$ cat config.mk
export PLATFORM = ihp-sg13g2
export DESIGN_NAME = mod_add_pipe_flat
export DESIGN_NICKNAME = d
export VERILOG_FILES = /design/src/rtl/mod_add_pipe_pkg.sv /design/src/rtl/mod_add_pipe_if.sv /design/src/rtl/mod_add_pipe_reduce_once.sv /design/src/rtl/mod_add_pipe.sv /design/src/flat_wrapper.sv
export SDC_FILE = /design/constraint.sdc
export NUM_CORES = 1
export LEC_CHECK = 0
export BUFFER_PORTS_ARGS = -buffer_cell sg13g2_buf_2
export CORE_UTILIZATION = 57
export DETAILED_ROUTE_END_ITERATION = 16
export PLACE_DENSITY = 0.81
export SETUP_SLACK_MARGIN = 0.15
export SLEW_MARGIN = 10
export SYNTH_ARGS = -nofsm -noshare
export SYNTH_HDL_FRONTEND = slang
export SYNTH_SLANG_ARGS = --single-unit
$ cat constraint.sdc
create_clock -name clk -period 6.6 [get_ports clk]
set_clock_uncertainty 0.1 [all_clocks]
set_input_delay 0.66 -clock clk [delete_from_list [all_inputs] [get_ports clk]]
set_output_delay 0.66 -clock clk [all_outputs]
set_load 0.01 [all_outputs]
$ cat src/rtl/mod_add_pipe_pkg.sv
// Shared widths and types for the pipelined modular adder and its reduction helper.
package mod_add_pipe_pkg;
    localparam int BIT_WIDTH = 54;
    localparam int TAG_W     = 8;

    typedef logic [BIT_WIDTH-1:0] word_t;
    typedef logic [BIT_WIDTH:0]   sum_t;
    typedef logic [TAG_W-1:0]     tag_t;
endpackage

$ cat src/rtl/mod_add_pipe_if.sv
// Operand/result handshake bundle for mod_add_pipe; slave is the adder side.
interface mod_add_pipe_if;
    import mod_add_pipe_pkg::*;

    word_t q;
    logic  in_valid;
    logic  in_ready;
    word_t a;
    word_t b;
    tag_t  in_tag;
    logic  out_valid;
    logic  out_ready;
    word_t out;
    tag_t  out_tag;

    modport slave (
        input  q, in_valid, a, b, in_tag, out_ready,
        output in_ready, out_valid, out, out_tag
    );

    modport master (
        output q, in_valid, a, b, in_tag, out_ready,
        input  in_ready, out_valid, out, out_tag
    );
endinterface

$ cat src/rtl/mod_add_pipe_reduce_once.sv
// Conditional subtract of q from a (BIT_WIDTH+1)-bit value known to be below 2q.
module mod_reduce_once
    import mod_add_pipe_pkg::*;
(
    input  sum_t  sum_i,
    input  word_t q_i,
    output word_t res_o
);
    logic  borrow;
    sum_t  diff;
    logic  diff_msb_unused;

    // One extra bit on the left turns the subtraction's borrow into sum < q.
    assign {borrow, diff}  = {1'b0, sum_i} - {2'b00, q_i};
    assign diff_msb_unused = diff[BIT_WIDTH];
    assign res_o           = borrow ? sum_i[BIT_WIDTH-1:0] : diff[BIT_WIDTH-1:0];
endmodule

$ cat src/rtl/mod_add_pipe.sv
// Two-stage (a + b) mod q with valid/ready on both sides and a tag carried alongside.
module mod_add_pipe
    import mod_add_pipe_pkg::*;
(
    input  logic          clk,
    input  logic          rst,
    mod_add_pipe_if.slave io
);
    logic  s1_valid_q, s1_valid_d;
    sum_t  s1_sum_q,   s1_sum_d;
    tag_t  s1_tag_q,   s1_tag_d;
    logic  s2_valid_q, s2_valid_d;
    word_t s2_out_q,   s2_out_d;
    tag_t  s2_tag_q,   s2_tag_d;
    logic  adv1, adv2;
    word_t reduced;

    mod_reduce_once u_reduce (
        .sum_i (s1_sum_q),
        .q_i   (io.q),
        .res_o (reduced)
    );

    always_comb begin
        adv2       = !s2_valid_q || io.out_ready;
        adv1       = !s1_valid_q || adv2;
        s1_valid_d = s1_valid_q;
        s1_sum_d   = s1_sum_q;
        s1_tag_d   = s1_tag_q;
        s2_valid_d = s2_valid_q;
        s2_out_d   = s2_out_q;
        s2_tag_d   = s2_tag_q;

        if (adv1) begin
            s1_valid_d = io.in_valid;
            if (io.in_valid) begin
                s1_sum_d = {1'b0, io.a} + {1'b0, io.b};
                s1_tag_d = io.in_tag;
            end
        end

        // S2 only reloads on adv2, so a stalled result stays put until taken.
        if (adv2) begin
            s2_valid_d = s1_valid_q;
            if (s1_valid_q) begin
                s2_out_d = reduced;
                s2_tag_d = s1_tag_q;
            end
        end
    end

    always_ff @(posedge clk or posedge rst) begin
        if (rst) begin
            s1_valid_q <= 1'b0;
            s1_sum_q   <= '0;
            s1_tag_q   <= '0;
            s2_valid_q <= 1'b0;
            s2_out_q   <= '0;
            s2_tag_q   <= '0;
        end else begin
            s1_valid_q <= s1_valid_d;
            s1_sum_q   <= s1_sum_d;
            s1_tag_q   <= s1_tag_d;
            s2_valid_q <= s2_valid_d;
            s2_out_q   <= s2_out_d;
            s2_tag_q   <= s2_tag_d;
        end
    end

    assign io.in_ready  = adv1;
    assign io.out_valid = s2_valid_q;
    assign io.out       = s2_out_q;
    assign io.out_tag   = s2_tag_q;
endmodule

$ cat src/flat_wrapper.sv
// flat-port wrapper written by rule: the top's interface ports become plain ports
module mod_add_pipe_flat import mod_add_pipe_pkg::*;
  (clk, rst, io_q, io_in_valid, io_a, io_b, io_in_tag, io_out_ready, io_in_ready, io_out_valid, io_out, io_out_tag);
  mod_add_pipe_if io_i ();
  input  logic clk;
  input  logic rst;
  input wire logic [$bits(io_i.q)-1:0] io_q;
  input wire logic [$bits(io_i.in_valid)-1:0] io_in_valid;
  input wire logic [$bits(io_i.a)-1:0] io_a;
  input wire logic [$bits(io_i.b)-1:0] io_b;
  input wire logic [$bits(io_i.in_tag)-1:0] io_in_tag;
  input wire logic [$bits(io_i.out_ready)-1:0] io_out_ready;
  output wire logic [$bits(io_i.in_ready)-1:0] io_in_ready;
  output wire logic [$bits(io_i.out_valid)-1:0] io_out_valid;
  output wire logic [$bits(io_i.out)-1:0] io_out;
  output wire logic [$bits(io_i.out_tag)-1:0] io_out_tag;
  assign io_i.q = io_q;
  assign io_i.in_valid = io_in_valid;
  assign io_i.a = io_a;
  assign io_i.b = io_b;
  assign io_i.in_tag = io_in_tag;
  assign io_i.out_ready = io_out_ready;
  assign io_in_ready = io_i.in_ready;
  assign io_out_valid = io_i.out_valid;
  assign io_out = io_i.out;
  assign io_out_tag = io_i.out_tag;
  mod_add_pipe u_core (.clk(clk), .rst(rst), .io(io_i));
endmodule
==> metrics.cfg, run 1 <==
[clock_network]
htree_levels=5
insertion_delay_ns=0.37
clock_sinks=127
postCtsSetupBuffers=0
cts_buffer_depth=3
ctsHoldBuffers=0
cts-root-buf=buf_8
path_clk_slew_ns=0.03
tritoncts=done
cts_inserted_buffers=49
cts.repair.resized=0

[logic_synthesis]
synth.area.mux_share_pct=1.832
ys_ff_latch=127
synth_xor_xnor_area_share_pct=13.26
synth_area_leaders=dfrbpq_1, xnor2_1, o21ai_1
synthesis.nets=1900
syn-cell-area_mm2=0.02178
synth-compound-area-share_pct=18.46
netlist.top_cell.by_area=dfrbpq_1
yosys.area_share.simple_pct=27.40
ys_dominant_reg_cell=dfrbpq_1
ys_types=34
ys_warn_count=1
syn_inst=1726
yosysSeqAreaShare_pct=28.56
synth.avg_cell_area_um2=12.62
synth_top_area_share_pct=28.56
synth_comb_area_leader=simple AND/OR/NAND/NOR gates

[drt]
drt_first_pass_iters=5
drt_wl_total_mm=46.74
drc=0
wl_metal2_mm=23.76
route.metal3.wl_mm=20.46
drtAntennaViolNets=0
vias_per_cell=6.293
routed-wl-metal4_mm=2.495
drtIter0Drc=706
vias=11743
highest_layer=Metal5
wl_per_cell_um=25.05

[min_path]
min_from=u_core.io.out[31]$_DFFE_PP0P_
hp-class=reg2reg

[critical_path]
cp_top_family=compound AO/OA/AOI/OAI gates
timing.rr.start=u_core.s1_sum_q[4]$_DFFE_PP0P_
cp_slowest_cell=nand4_1
startpoint=io_q[4]
start_kind=input port
cp-end-kind=flip-flop
path_buf_inv=5
critPathMaxStageDelay_ns=0.24
crit_path_cell_trace=buf_2 > xnor2_1 > nand4_1 > nor4_2 > nand4_1 > and3_1 > a21o_1 > a221oi_1 > a22oi_1 > or2_1 > a21o_1 > buf_1 > buf_1 > buf_1 > buf_1 > a21o_1 > xnor2_1 > o21ai_1
worstPathMaxFanout=8
arrival_ns=3.54
crit_type=in2reg
required_ns=6.73
path_common_cell=buf_1

[placement]
placed_area_mm2=0.02257
place_inst=1816
place_hpwl_mm=38.42
pre_cts_ws_ns=2.820
gp_congestion=0.5504
io_buffers=237

[die]
die_w_um=230.5
start_util_pct=57.98
io_pins=238
rows=51
coreArea_mm2=0.03757
nWellTaps=0
die_height_um=230.5
die-area_mm2=0.05313

[pwr]
p_leak_nw=993.4
ir_worst_vdd_mv=3.189
p_total_mw=3.632
powerDensity_mw_per_mm2=150.9
power_frac_clock_pct=28.0
p_sw_mw=1.053
combPwrFrac_pct=30.1
p_int_mw=2.578
switching_share_pct=29.00
share_seq_of_total_power_pct=41.9

[sta]
hold_violations=0
tightest_slew_ns=0.5367
drv_fanout=1
rsz0062_at_grt=no
period_minus_slack_ns=3.414
setup_violations=0
fin_setup_tns_ns=0
post-route-period-util_pct=51.73
max_slew_margin_pct=78.60
hold_ws_ns=0.1805
drv_slew=0
worst_slack_ns=3.186
fmax_mhz=292.9

[global_routing]
antenna_found_initial=0
grt_max_degree=17
grt_overflow=0
track_usage_pct=11.31
grt_pass1_wl_mm=72.96
grt_pass1_vias=11537

[layout]
syn_to_final_growth_pct=10.53
final-instance-count-excl-fill=1866
fin_nets=2041
finish.utilization_pct=64.09
fin_area_mm2=0.02408
drive_gt1_share_pct=15.86
n_fill_cell=1978
n_antenna_cell=0

[outcome]
status=complete, but fails checks
violations=fanout limit

[flow_run]
cap_violations=0

-- worst reg2reg max path, delay by kind of cell, from the launching register on --
| kind | cells | stage delay, ns |
|---|---|---|
| AOI/OAI and AO/OA | 6 | 1.01 |
| and+or+nand+nor | 5 | 0.99 |
| buffers and inverters | 4 | 0.60 |
| DFF | 1 | 0.24 |
| xor gates and xnor gates | 2 | 0.21 |
-- layout make-up --
type,instances,area (um^2),area share [%]
clock buffers,49,1504,6.247
clock inverters,1,5.443,0.02261
inverters,70,381.0,1.583
multi-input cells,1308,13280,55.15
flip-flops and latches,127,6222,25.84
repair buffers,311,2687,11.16
-- synth_stat cells (31+ instances only) --
| cell | count |
|---|---|
| or2_1 | 35 |
| xnor2_1 | 142 |
| dfrbpq_1 | 127 |
| nor2_1 | 130 |
| o21ai_1 | 219 |
| and2_1 | 32 |
| inv_1 | 70 |
| a221oi_1 | 31 |
| nand2b_1 | 68 |
| nand2_1 | 192 |
| xor2_1 | 57 |
| nor2b_1 | 36 |
| nand3_1 | 57 |
| a21o_1 | 31 |
| buf_1 | 180 |
| a21oi_1 | 93 |
-- kinds of logic (layout without fill, tap and decap cells) --
kind of cell / after synthesis / in the layout
XOR/XNOR: 199 / 199
AND/OR/NAND/NOR: 683 / 683
AO/OA/AOI/OAI: 404 / 404
multiplexers: 22 / 22
flip-flops: 127 / 127
buffers and inverters: 291 / 431
-- sequential cells by signal, summed over array words and instances (netlist names) --
name and cells:
u_core.s1_sum_q 55, u_core.io.out 54, u_core.io.out_tag 8, u_core.s1_tag_q 8, u_core.io.out_valid 1, u_core.s1_valid_q 1
-- power by group through the flow --
stage	Combinational, mW	Sequential [mW]	Clock [mW]
5_1_grt	1.21	1.55	1.06
3_3_place_gp	1.06	1.52	0
6_report	1.09	1.52	1.02
4_1_cts	1.09	1.53	1.02
2_1_floorplan	0.843	1.49	0
3_5_place_dp	1.08	1.53	0
-- metal layers --
layer | track usage (%) | vias to the layer above
Metal1 | - | 6098
Metal2 | 27.96 | 5287
Metal3 | 17.85 | 350
Metal4 | 0.5542 | 8
Metal5 | 0 | -
-- worst paths after layout --
kind | cells past startpoint | slack, ns | endpoint
min in group asynchronous | 2 | 0.56 | u_core.io.out[51]$_DFFE_PP0P_
worst min register to register | 2 | 0.18 | u_core.io.out[31]$_DFFE_PP0P_
worst min-delay path | 2 | 0.18 | u_core.io.out[31]$_DFFE_PP0P_
worst max register to register | 17 | 3.31 | u_core.io.out[27]$_DFFE_PP0P_
max in group asynchronous | 7 | 4.64 | u_core.s1_sum_q[27]$_DFFE_PP0P_
worst max-delay path | 18 | 3.19 | u_core.io.out[27]$_DFFE_PP0P_
-- layout by cell type (no fill, tap or decap), drive strengths merged --
cell type,instances
a21o,31
a21oi,99
a221oi,31
a22oi,24
and2,32
and3,13
and4,8
buf,360
dfrbpq,127
inv,71
mux2,22
nand2,192
nand2b,70
nand3,57
nand3b,11
nand4,29
nor2,130
nor2b,36
nor3,30
nor4,15
o21ai,219
or2,35
or3,11
or4,14
xnor2,142
xor2,57
(Power assumes the default switching activity.)
==> inputs of run 2 (changes only) <==
--- a/config.mk
+++ b/config.mk
@@ -5,10 +5,11 @@
 export SDC_FILE = /design/constraint.sdc
 export NUM_CORES = 1
 export LEC_CHECK = 0
+export ABC_AREA = 1
 export BUFFER_PORTS_ARGS = -buffer_cell sg13g2_buf_2
-export CORE_UTILIZATION = 57
+export CORE_UTILIZATION = 52
 export DETAILED_ROUTE_END_ITERATION = 16
-export PLACE_DENSITY = 0.81
+export PLACE_DENSITY = 0.79
 export SETUP_SLACK_MARGIN = 0.15
 export SLEW_MARGIN = 10
 export SYNTH_ARGS = -nofsm -noshare
==> constraint.sdc (replaced) <==
create_clock -name clk -period 3 [get_ports clk]
set_clock_uncertainty 0.1 [all_clocks]
set_input_delay 0.3 -clock clk [delete_from_list [all_inputs] [get_ports clk]]
set_output_delay 0.3 -clock clk [all_outputs]
set_load 0.01 [all_outputs]
==> metrics.cfg, run 2 <==
[logic_synthesis]
ys_ff_latch=127  ; unchanged
ys_types=32  ; was 34
netlist.top_cell.by_area=dfrbpq_1  ; unchanged
syn-cell-area_mm2=0.01977  ; was 0.02178 mm^2
yosysSeqAreaShare_pct=31.48  ; was 28.56%
synth_area_leaders=dfrbpq_1, nand2_1, nor2_1  ; was dfrbpq_1, xnor2_1, o21ai_1
synth_most_common_cell=nand2_1  ; was o21ai_1
ys_warn_count=1  ; unchanged
synth.avg_cell_area_um2=11.50  ; was 12.62 um^2
synthesis.nets=1893  ; was 1,900
ys_dominant_reg_cell=dfrbpq_1  ; unchanged
synth_common_cells=nand2_1, nor2_1, inv_1  ; was o21ai_1, nand2_1, buf_1
syn_inst=1719  ; was 1,726
synth_top_area_share_pct=31.48  ; was 28.56%

[drt]
drt_wl_total_mm=51.20  ; was 46.74 mm
drtAntennaViolNets=0  ; unchanged
wl_per_cell_um=22.52  ; was 25.05 um
drt_first_pass_iters=7  ; was 5
vias=12863  ; was 11,743
vias_per_cell=5.659  ; was 6.293
drtIter0Drc=917  ; was 706
drc=0  ; unchanged

[die]
die_height_um=230.0  ; was 230.5 um
rows=51  ; unchanged
io_pins=238  ; unchanged
coreArea_mm2=0.03748  ; was 0.03757 mm^2
nWellTaps=0  ; unchanged
start_util_pct=52.74  ; was 57.98%
die-area_mm2=0.05288  ; was 0.05313 mm^2
die_w_um=230.0  ; was 230.5 um

[layout]
top_register=u_core.s1_sum_q  ; unchanged
final_common_cell=nand2_1  ; was buf_2
final-instance-count-excl-fill=2273  ; was 1,866
syn_to_final_growth_pct=33.04  ; was 10.53%
drive_gt1_share_pct=23.45  ; was 15.86%
n_antenna_cell=0  ; unchanged
largest_register_ffs=55  ; unchanged
n_fill_cell=1827  ; was 1,978
fin_nets=2448  ; was 2,041
fin_area_mm2=0.02630  ; was 0.02408 mm^2
final_cell_mix=nand2_1, nor2_1, buf_2  ; was buf_2, o21ai_1, nand2_1

[sta]
tightest_slew_ns=0.2571  ; was 0.5367 ns
period_minus_slack_ns=3.476
max_slew_margin_pct=89.75  ; was 78.60%
drv_fanout=1  ; unchanged
post-route-period-util_pct=115.9
drv_slew=0  ; unchanged
rsz0062_at_grt=yes  ; was no
hold_violations=0  ; unchanged
fin_setup_tns_ns=-6.464  ; was 0 ns
worst_slack_ns=-0.4764  ; was 3.186 ns
fmax_mhz=287.7
setup_violations=55  ; was 0

[flow_run]
cap_violations=0  ; unchanged

[clock_network]
cts_buffer_depth=3  ; unchanged
path_clk_slew_ns=0.02  ; was 0.03 ns
tritoncts=done  ; unchanged
insertion_delay_ns=0.37  ; about the same
cts-root-buf=buf_8  ; unchanged
htree_levels=5  ; unchanged
clock_sinks=127  ; unchanged
cts_inserted_buffers=49  ; unchanged

[pwr]
p_int_mw=5.731  ; was 2.578 mW
ir_worst_vdd_mv=5.907  ; was 3.189 mV
p_leak_nw=899.2  ; was 993.4 nW
share_seq_of_total_power_pct=37.9  ; was 41.9%
combPwrFrac_pct=34.4  ; was 30.1%
p_sw_mw=2.377  ; was 1.053 mW
powerDensity_mw_per_mm2=308.4  ; was 150.9 mW/mm^2
power_frac_clock_pct=27.7  ; was 28.0%
switching_share_pct=29.32  ; was 29.00%
p_total_mw=8.109  ; was 3.632 mW

[placement]
place_inst=2052  ; was 1,816
pre_cts_ws_ns=-0.2431  ; was 2.820 ns
place_hpwl_mm=36.77  ; was 38.42 mm
placed_area_mm2=0.02253  ; was 0.02257 mm^2
io_buffers=237  ; unchanged
gp_congestion=0.5231  ; was 0.5504

[critical_path]
cp-end-kind=flip-flop  ; unchanged
worstPathMaxFanout=3  ; was 8
path_common_cell=buf_1  ; unchanged
cp_slowest_cell=dfrbpq_2  ; was nand4_1
start_kind=flip-flop  ; was input port
required_ns=3.15  ; was 6.73 ns
crit_type=reg2reg  ; was in2reg
critPathMaxStageDelay_ns=0.21  ; was 0.24 ns
arrival_ns=3.62  ; was 3.54 ns

[global_routing]
grt_max_degree=17  ; unchanged
grt_pass1_wl_mm=73.74  ; was 72.96 mm
track_usage_pct=11.71  ; was 11.31%
grt_overflow=0  ; unchanged
grt_pass1_vias=12147  ; was 11,537
antenna_found_initial=0  ; unchanged

[min_path]
hp-class=in2reg  ; was reg2reg

[outcome]
violations=fanout limit, setup timing  ; was fanout limit
status=complete, but fails checks  ; unchanged

-- run 2: cell types whose count changed in the layout (fill, tap and decap cells not counted), moves of 27 or more --
cell,delta
xnor2_1,-73
nand2_2,+160
nand3_1,+79
nor2_1,+130
buf_1,+175
a21o_1,-31
o21ai_1,-174
nand2_1,+151
or2_1,-27
inv_1,+139
nand4_1,-29
a21oi_1,+55
nand2b_1,-31
-- run 2: path summary, 6_finish.rpt --
kind / startpoint / endpoint / slack, ns / cells after the start
min in group asynchronous: rst / u_core.io.out[47]$_DFFE_PP0P_ / 0.22 / 2
setup / recovery: u_core.s1_sum_q[1]$_DFFE_PP0P_ / u_core.io.out[7]$_DFFE_PP0P_ / -0.48 / 43
hold / removal: io_out_ready / u_core.io.out_valid$_DFFE_PP0P_ / 0.08 / 3
max in group asynchronous: rst / u_core.s1_sum_q[13]$_DFFE_PP0P_ / 1.81 / 5
hold reg to reg: u_core.io.out_tag[1]$_DFFE_PP0P_ / u_core.io.out_tag[1]$_DFFE_PP0P_ / 0.19 / 2
setup reg to reg: u_core.s1_sum_q[1]$_DFFE_PP0P_ / u_core.io.out[7]$_DFFE_PP0P_ / -0.48 / 43
-- run 2: what timing repair did --
action	4_1_cts	5_1_grt
endpoints found under the hold margin	9	0
setup buffers	87	75
resized for setup	9	132
pin swaps	6	31
setup endpoints to repair	55	73
hold buffers	9	0
-- run 2: cell families (layout without fill, tap and decap cells) --
group | count (synthesis) | after routing | synth area share [%]
buffers and inverters | 262 | 816 | 9.602
flip-flops | 127 | 127 | 31.48
AO/OA/AOI/OAI | 204 | 204 | 9.565
XOR/XNOR | 101 | 101 | 7.417
AND/OR/NAND/NOR | 1025 | 1025 | 41.94
-- run 2: cell type report --
class	count	area [um^2]	share of cell area, %
Timing Repair Buffer	548	5400	20.53
Clock inverter	1	5.443	0.02070
Sequential cell	127	6225	23.67
Inverter	218	1232	4.685
Multi-Input combinational cell	1330	11930	45.37
Clock buffer	49	1504	5.720
-- run 2: per-layer routing --
metal	routed length, um	part of all wire [%]	global-route usage, %	vias to the layer above
Metal1	-	-	-	6553
Metal3	21230	41	18.24	579
Metal4	4261	8.3	1.242	10
Metal2	25690	50	28.48	5721
Metal5	16	0.031	0	-
-- run 2: through the flow --
stage | hold slack (ns) | util, %
after floorplan | 0.1714 | -
after global placement | 0.1781 | 60.12
after detailed placement | 0.1813 | 60.12
after CTS | 0.04022 | 66.32
after global routing | 0.05180 | 70.17
final | 0.07706 | 70.17
-- run 2: worst max-delay path, delay by kind of cell (launching register included) --
family                 cells  cell delay (ns)
flip-flops                 1             0.21
AO/OA/AOI/OAI              2             0.12
buffers and inverters     31             2.20
AND/OR/NAND/NOR           10             0.71
-- run 2: power groups by stage --
stage	registers (mW)	logic (mW)	clock network, mW
6_report	3.08	2.79	2.25
3_3_place_gp	3.08	2.17	0
4_1_cts	3.08	2.38	2.25
5_1_grt	3.11	3.03	2.34
3_5_place_dp	3.09	2.23	0
2_1_floorplan	3.12	1.44	0
==> inputs of run 3 (changes only) <==
--- a/config.mk
+++ b/config.mk
@@ -7,9 +7,11 @@
 export LEC_CHECK = 0
 export ABC_AREA = 1
 export BUFFER_PORTS_ARGS = -buffer_cell sg13g2_buf_2
-export CORE_UTILIZATION = 52
+export CELL_PAD_IN_SITES_DETAIL_PLACEMENT = 0
+export CELL_PAD_IN_SITES_GLOBAL_PLACEMENT = 2
+export CORE_UTILIZATION = 30
 export DETAILED_ROUTE_END_ITERATION = 16
-export PLACE_DENSITY = 0.79
+export PLACE_DENSITY_LB_ADDON = 0.1
 export SETUP_SLACK_MARGIN = 0.15
 export SLEW_MARGIN = 10
 export SYNTH_ARGS = -nofsm -noshare
==> metrics.cfg, run 3 (synthesized netlist as in run 2, its figures left out) <==
[sta]
setup_violations=5  ; was 55
post-route-period-util_pct=108.7  ; was 115.9%
fmax_mhz=306.8  ; was 287.7 MHz
tightest_slew_ns=0.2659  ; was 0.2571 ns
period_minus_slack_ns=3.260  ; was 3.476 ns
worst_slack_ns=-0.2596  ; was -0.4764 ns
rsz0062_at_grt=yes  ; unchanged
drv_slew=0  ; unchanged
drv_fanout=1  ; unchanged
hold_ws_ns=0.05696  ; was 0.07706 ns
hold_violations=0  ; unchanged
fin_setup_tns_ns=-0.8264  ; was -6.464 ns
max_slew_margin_pct=89.39  ; was 89.75%

[outcome]
status=complete, but fails checks  ; unchanged
violations=fanout limit, setup timing  ; unchanged

[die]
nWellTaps=0  ; unchanged
die-area_mm2=0.08508  ; was 0.05288 mm^2
start_util_pct=30.45  ; was 52.74%
rows=67  ; was 51
io_pins=238  ; unchanged
die_w_um=291.7  ; was 230.0 um
coreArea_mm2=0.06492  ; was 0.03748 mm^2
die_height_um=291.7  ; was 230.0 um

[clock_network]
htree_levels=5  ; unchanged
tritoncts=done  ; unchanged
cts_buffer_depth=3  ; unchanged
insertion_delay_ns=0.38  ; was 0.37 ns
cts-root-buf=buf_8  ; unchanged
clock_sinks=127  ; unchanged
cts_inserted_buffers=49  ; unchanged
path_clk_slew_ns=0.03  ; was 0.02 ns

[drt]
wl_per_cell_um=22.61  ; was 22.52 um
drtAntennaViolNets=0  ; unchanged
drt_first_pass_iters=4  ; was 7
wl_metal2_mm=29.61  ; was 25.69 mm
vias_per_cell=5.109  ; was 5.659
vias=12231  ; was 12,863
drtIter0Drc=508  ; was 917
route.metal3.wl_mm=23.49  ; was 21.23 mm
routed-wl-metal4_mm=1.030  ; was 4.261 mm
drt_wl_total_mm=54.13  ; was 51.20 mm
drc=0  ; unchanged

[critical_path]
cp_top_family=buffers and inverters  ; unchanged
path_buf_inv=26  ; was 31
path_common_cell=buf_1  ; unchanged
required_ns=3.16  ; was 3.15 ns
cp_slowest_cell=dfrbpq_2  ; unchanged
critPathMaxStageDelay_ns=0.21  ; about the same
arrival_ns=3.41  ; was 3.62 ns
worstPathMaxFanout=3  ; unchanged
start_kind=flip-flop  ; unchanged
cp-end-kind=flip-flop  ; unchanged
crit_type=reg2reg  ; unchanged

[pwr]
powerDensity_mw_per_mm2=301.0  ; was 308.4 mW/mm^2
ir_worst_vdd_mv=10.25  ; was 5.907 mV
p_total_mw=8.060  ; was 8.109 mW
p_leak_nw=2500  ; was 899.2 nW

[global_routing]
grt_pass1_wl_mm=80.73  ; was 73.74 mm
grt_overflow=0  ; unchanged
grt_max_degree=17  ; unchanged
track_usage_pct=8.072  ; was 11.71%
antenna_found_initial=0  ; unchanged
grt_pass1_vias=12541  ; was 12,147

[min_path]
hp-class=in2reg  ; unchanged

[flow_run]
cap_violations=0  ; unchanged

[layout]
top_register=u_core.s1_sum_q  ; unchanged
n_antenna_cell=0  ; unchanged
final_cell_mix=nand2_1, buf_1, buf_2  ; was nand2_1, nor2_1, buf_2
syn_to_final_growth_pct=35.45  ; was 33.04%
drive_gt1_share_pct=21.64  ; was 23.45%
largest_register_ffs=55  ; unchanged
multi_input_area_mm2=0.01184  ; was 0.01193 mm^2
final_common_cell=nand2_1  ; unchanged
n_fill_cell=4355  ; was 1,827
regArea_mm2=0.006227  ; was 0.006225 mm^2
fin_nets=2569  ; was 2,448

[placement]
gp_congestion=0.5105  ; was 0.5231
io_buffers=237  ; unchanged
place_hpwl_mm=42.84  ; was 36.77 mm

run 3: worst reg2reg max path: cells and delay by family, from the launching register on:
| kind | cells | stage delay [ns] |
|---|---|---|
| buf+inv | 26 | 1.74 |
| simple gates | 15 | 0.92 |
| flops | 1 | 0.21 |
| xor+xnor | 1 | 0.12 |
| compound gates | 1 | 0.05 |
run 3: routing by layer:
layer	part of all wire, %	GRT usage [%]	vias up
Metal5	0.015	0	-
Metal1	-	-	6790
Metal4	1.9	0.08543	2
Metal2	55	19.28	5276
Metal3	43	13.46	163
run 3: layout make-up:
type                    count  area share (%)
inverters                 218           4.602
multi-input cells        1330           44.23
flip-flops and latches    127           23.26
repair buffers            669           22.27
clock inverters             1         0.02033
clock buffers              49           5.618
run 3: path summary, 6_finish.rpt:
path | startpoint | end | slack, ns | cells after the start
worst min register to register | u_core.io.out[19]$_DFFE_PP0P_ | u_core.io.out[19]$_DFFE_PP0P_ | 0.19 | 2
worst max register to register | u_core.s1_sum_q[1]$_DFFE_PP0P_ | u_core.io.out[13]$_DFFE_PP0P_ | -0.26 | 43
max in group asynchronous | rst | u_core.io.out[37]$_DFFE_PP0P_ | 1.83 | 5
worst max-delay path | u_core.s1_sum_q[1]$_DFFE_PP0P_ | u_core.io.out[13]$_DFFE_PP0P_ | -0.26 | 43
worst min-delay path | io_out_ready | u_core.io.out_valid$_DFFE_PP0P_ | 0.06 | 3
min in group asynchronous | rst | u_core.s1_sum_q[15]$_DFFE_PP0P_ | 0.15 | 2
run 3: where the power goes:
part           internal (mW)  switching [mW]  total, mW
Sequential              2.90           0.178       3.08
Combinational           1.25            1.48       2.73
Clock                   1.58           0.672       2.25
run 3: per-stage QoR:
step                      util, %  cells  instance area, um^2  worst slack (ns)
after floorplan                 -   1719                19770            0.2149
after global placement      34.92   2078                22670           -0.2102
final                       41.24   2394                26770           -0.2596
after detailed placement    34.92   2078                22670           -0.2397
after global routing        41.24   2394                26770           -0.4893
after CTS                   39.14   2253                25410           0.08185
run 3: what timing repair did:
| action | 4_1_cts | 5_1_grt |
|---|---|---|
| pin swaps | 12 | 14 |
| setup buffers | 116 | 141 |
| resized for setup | 44 | 73 |
| setup endpoints to repair | 54 | 72 |
| hold buffers | 9 | 0 |
| endpoints found under the hold margin | 9 | 0 |
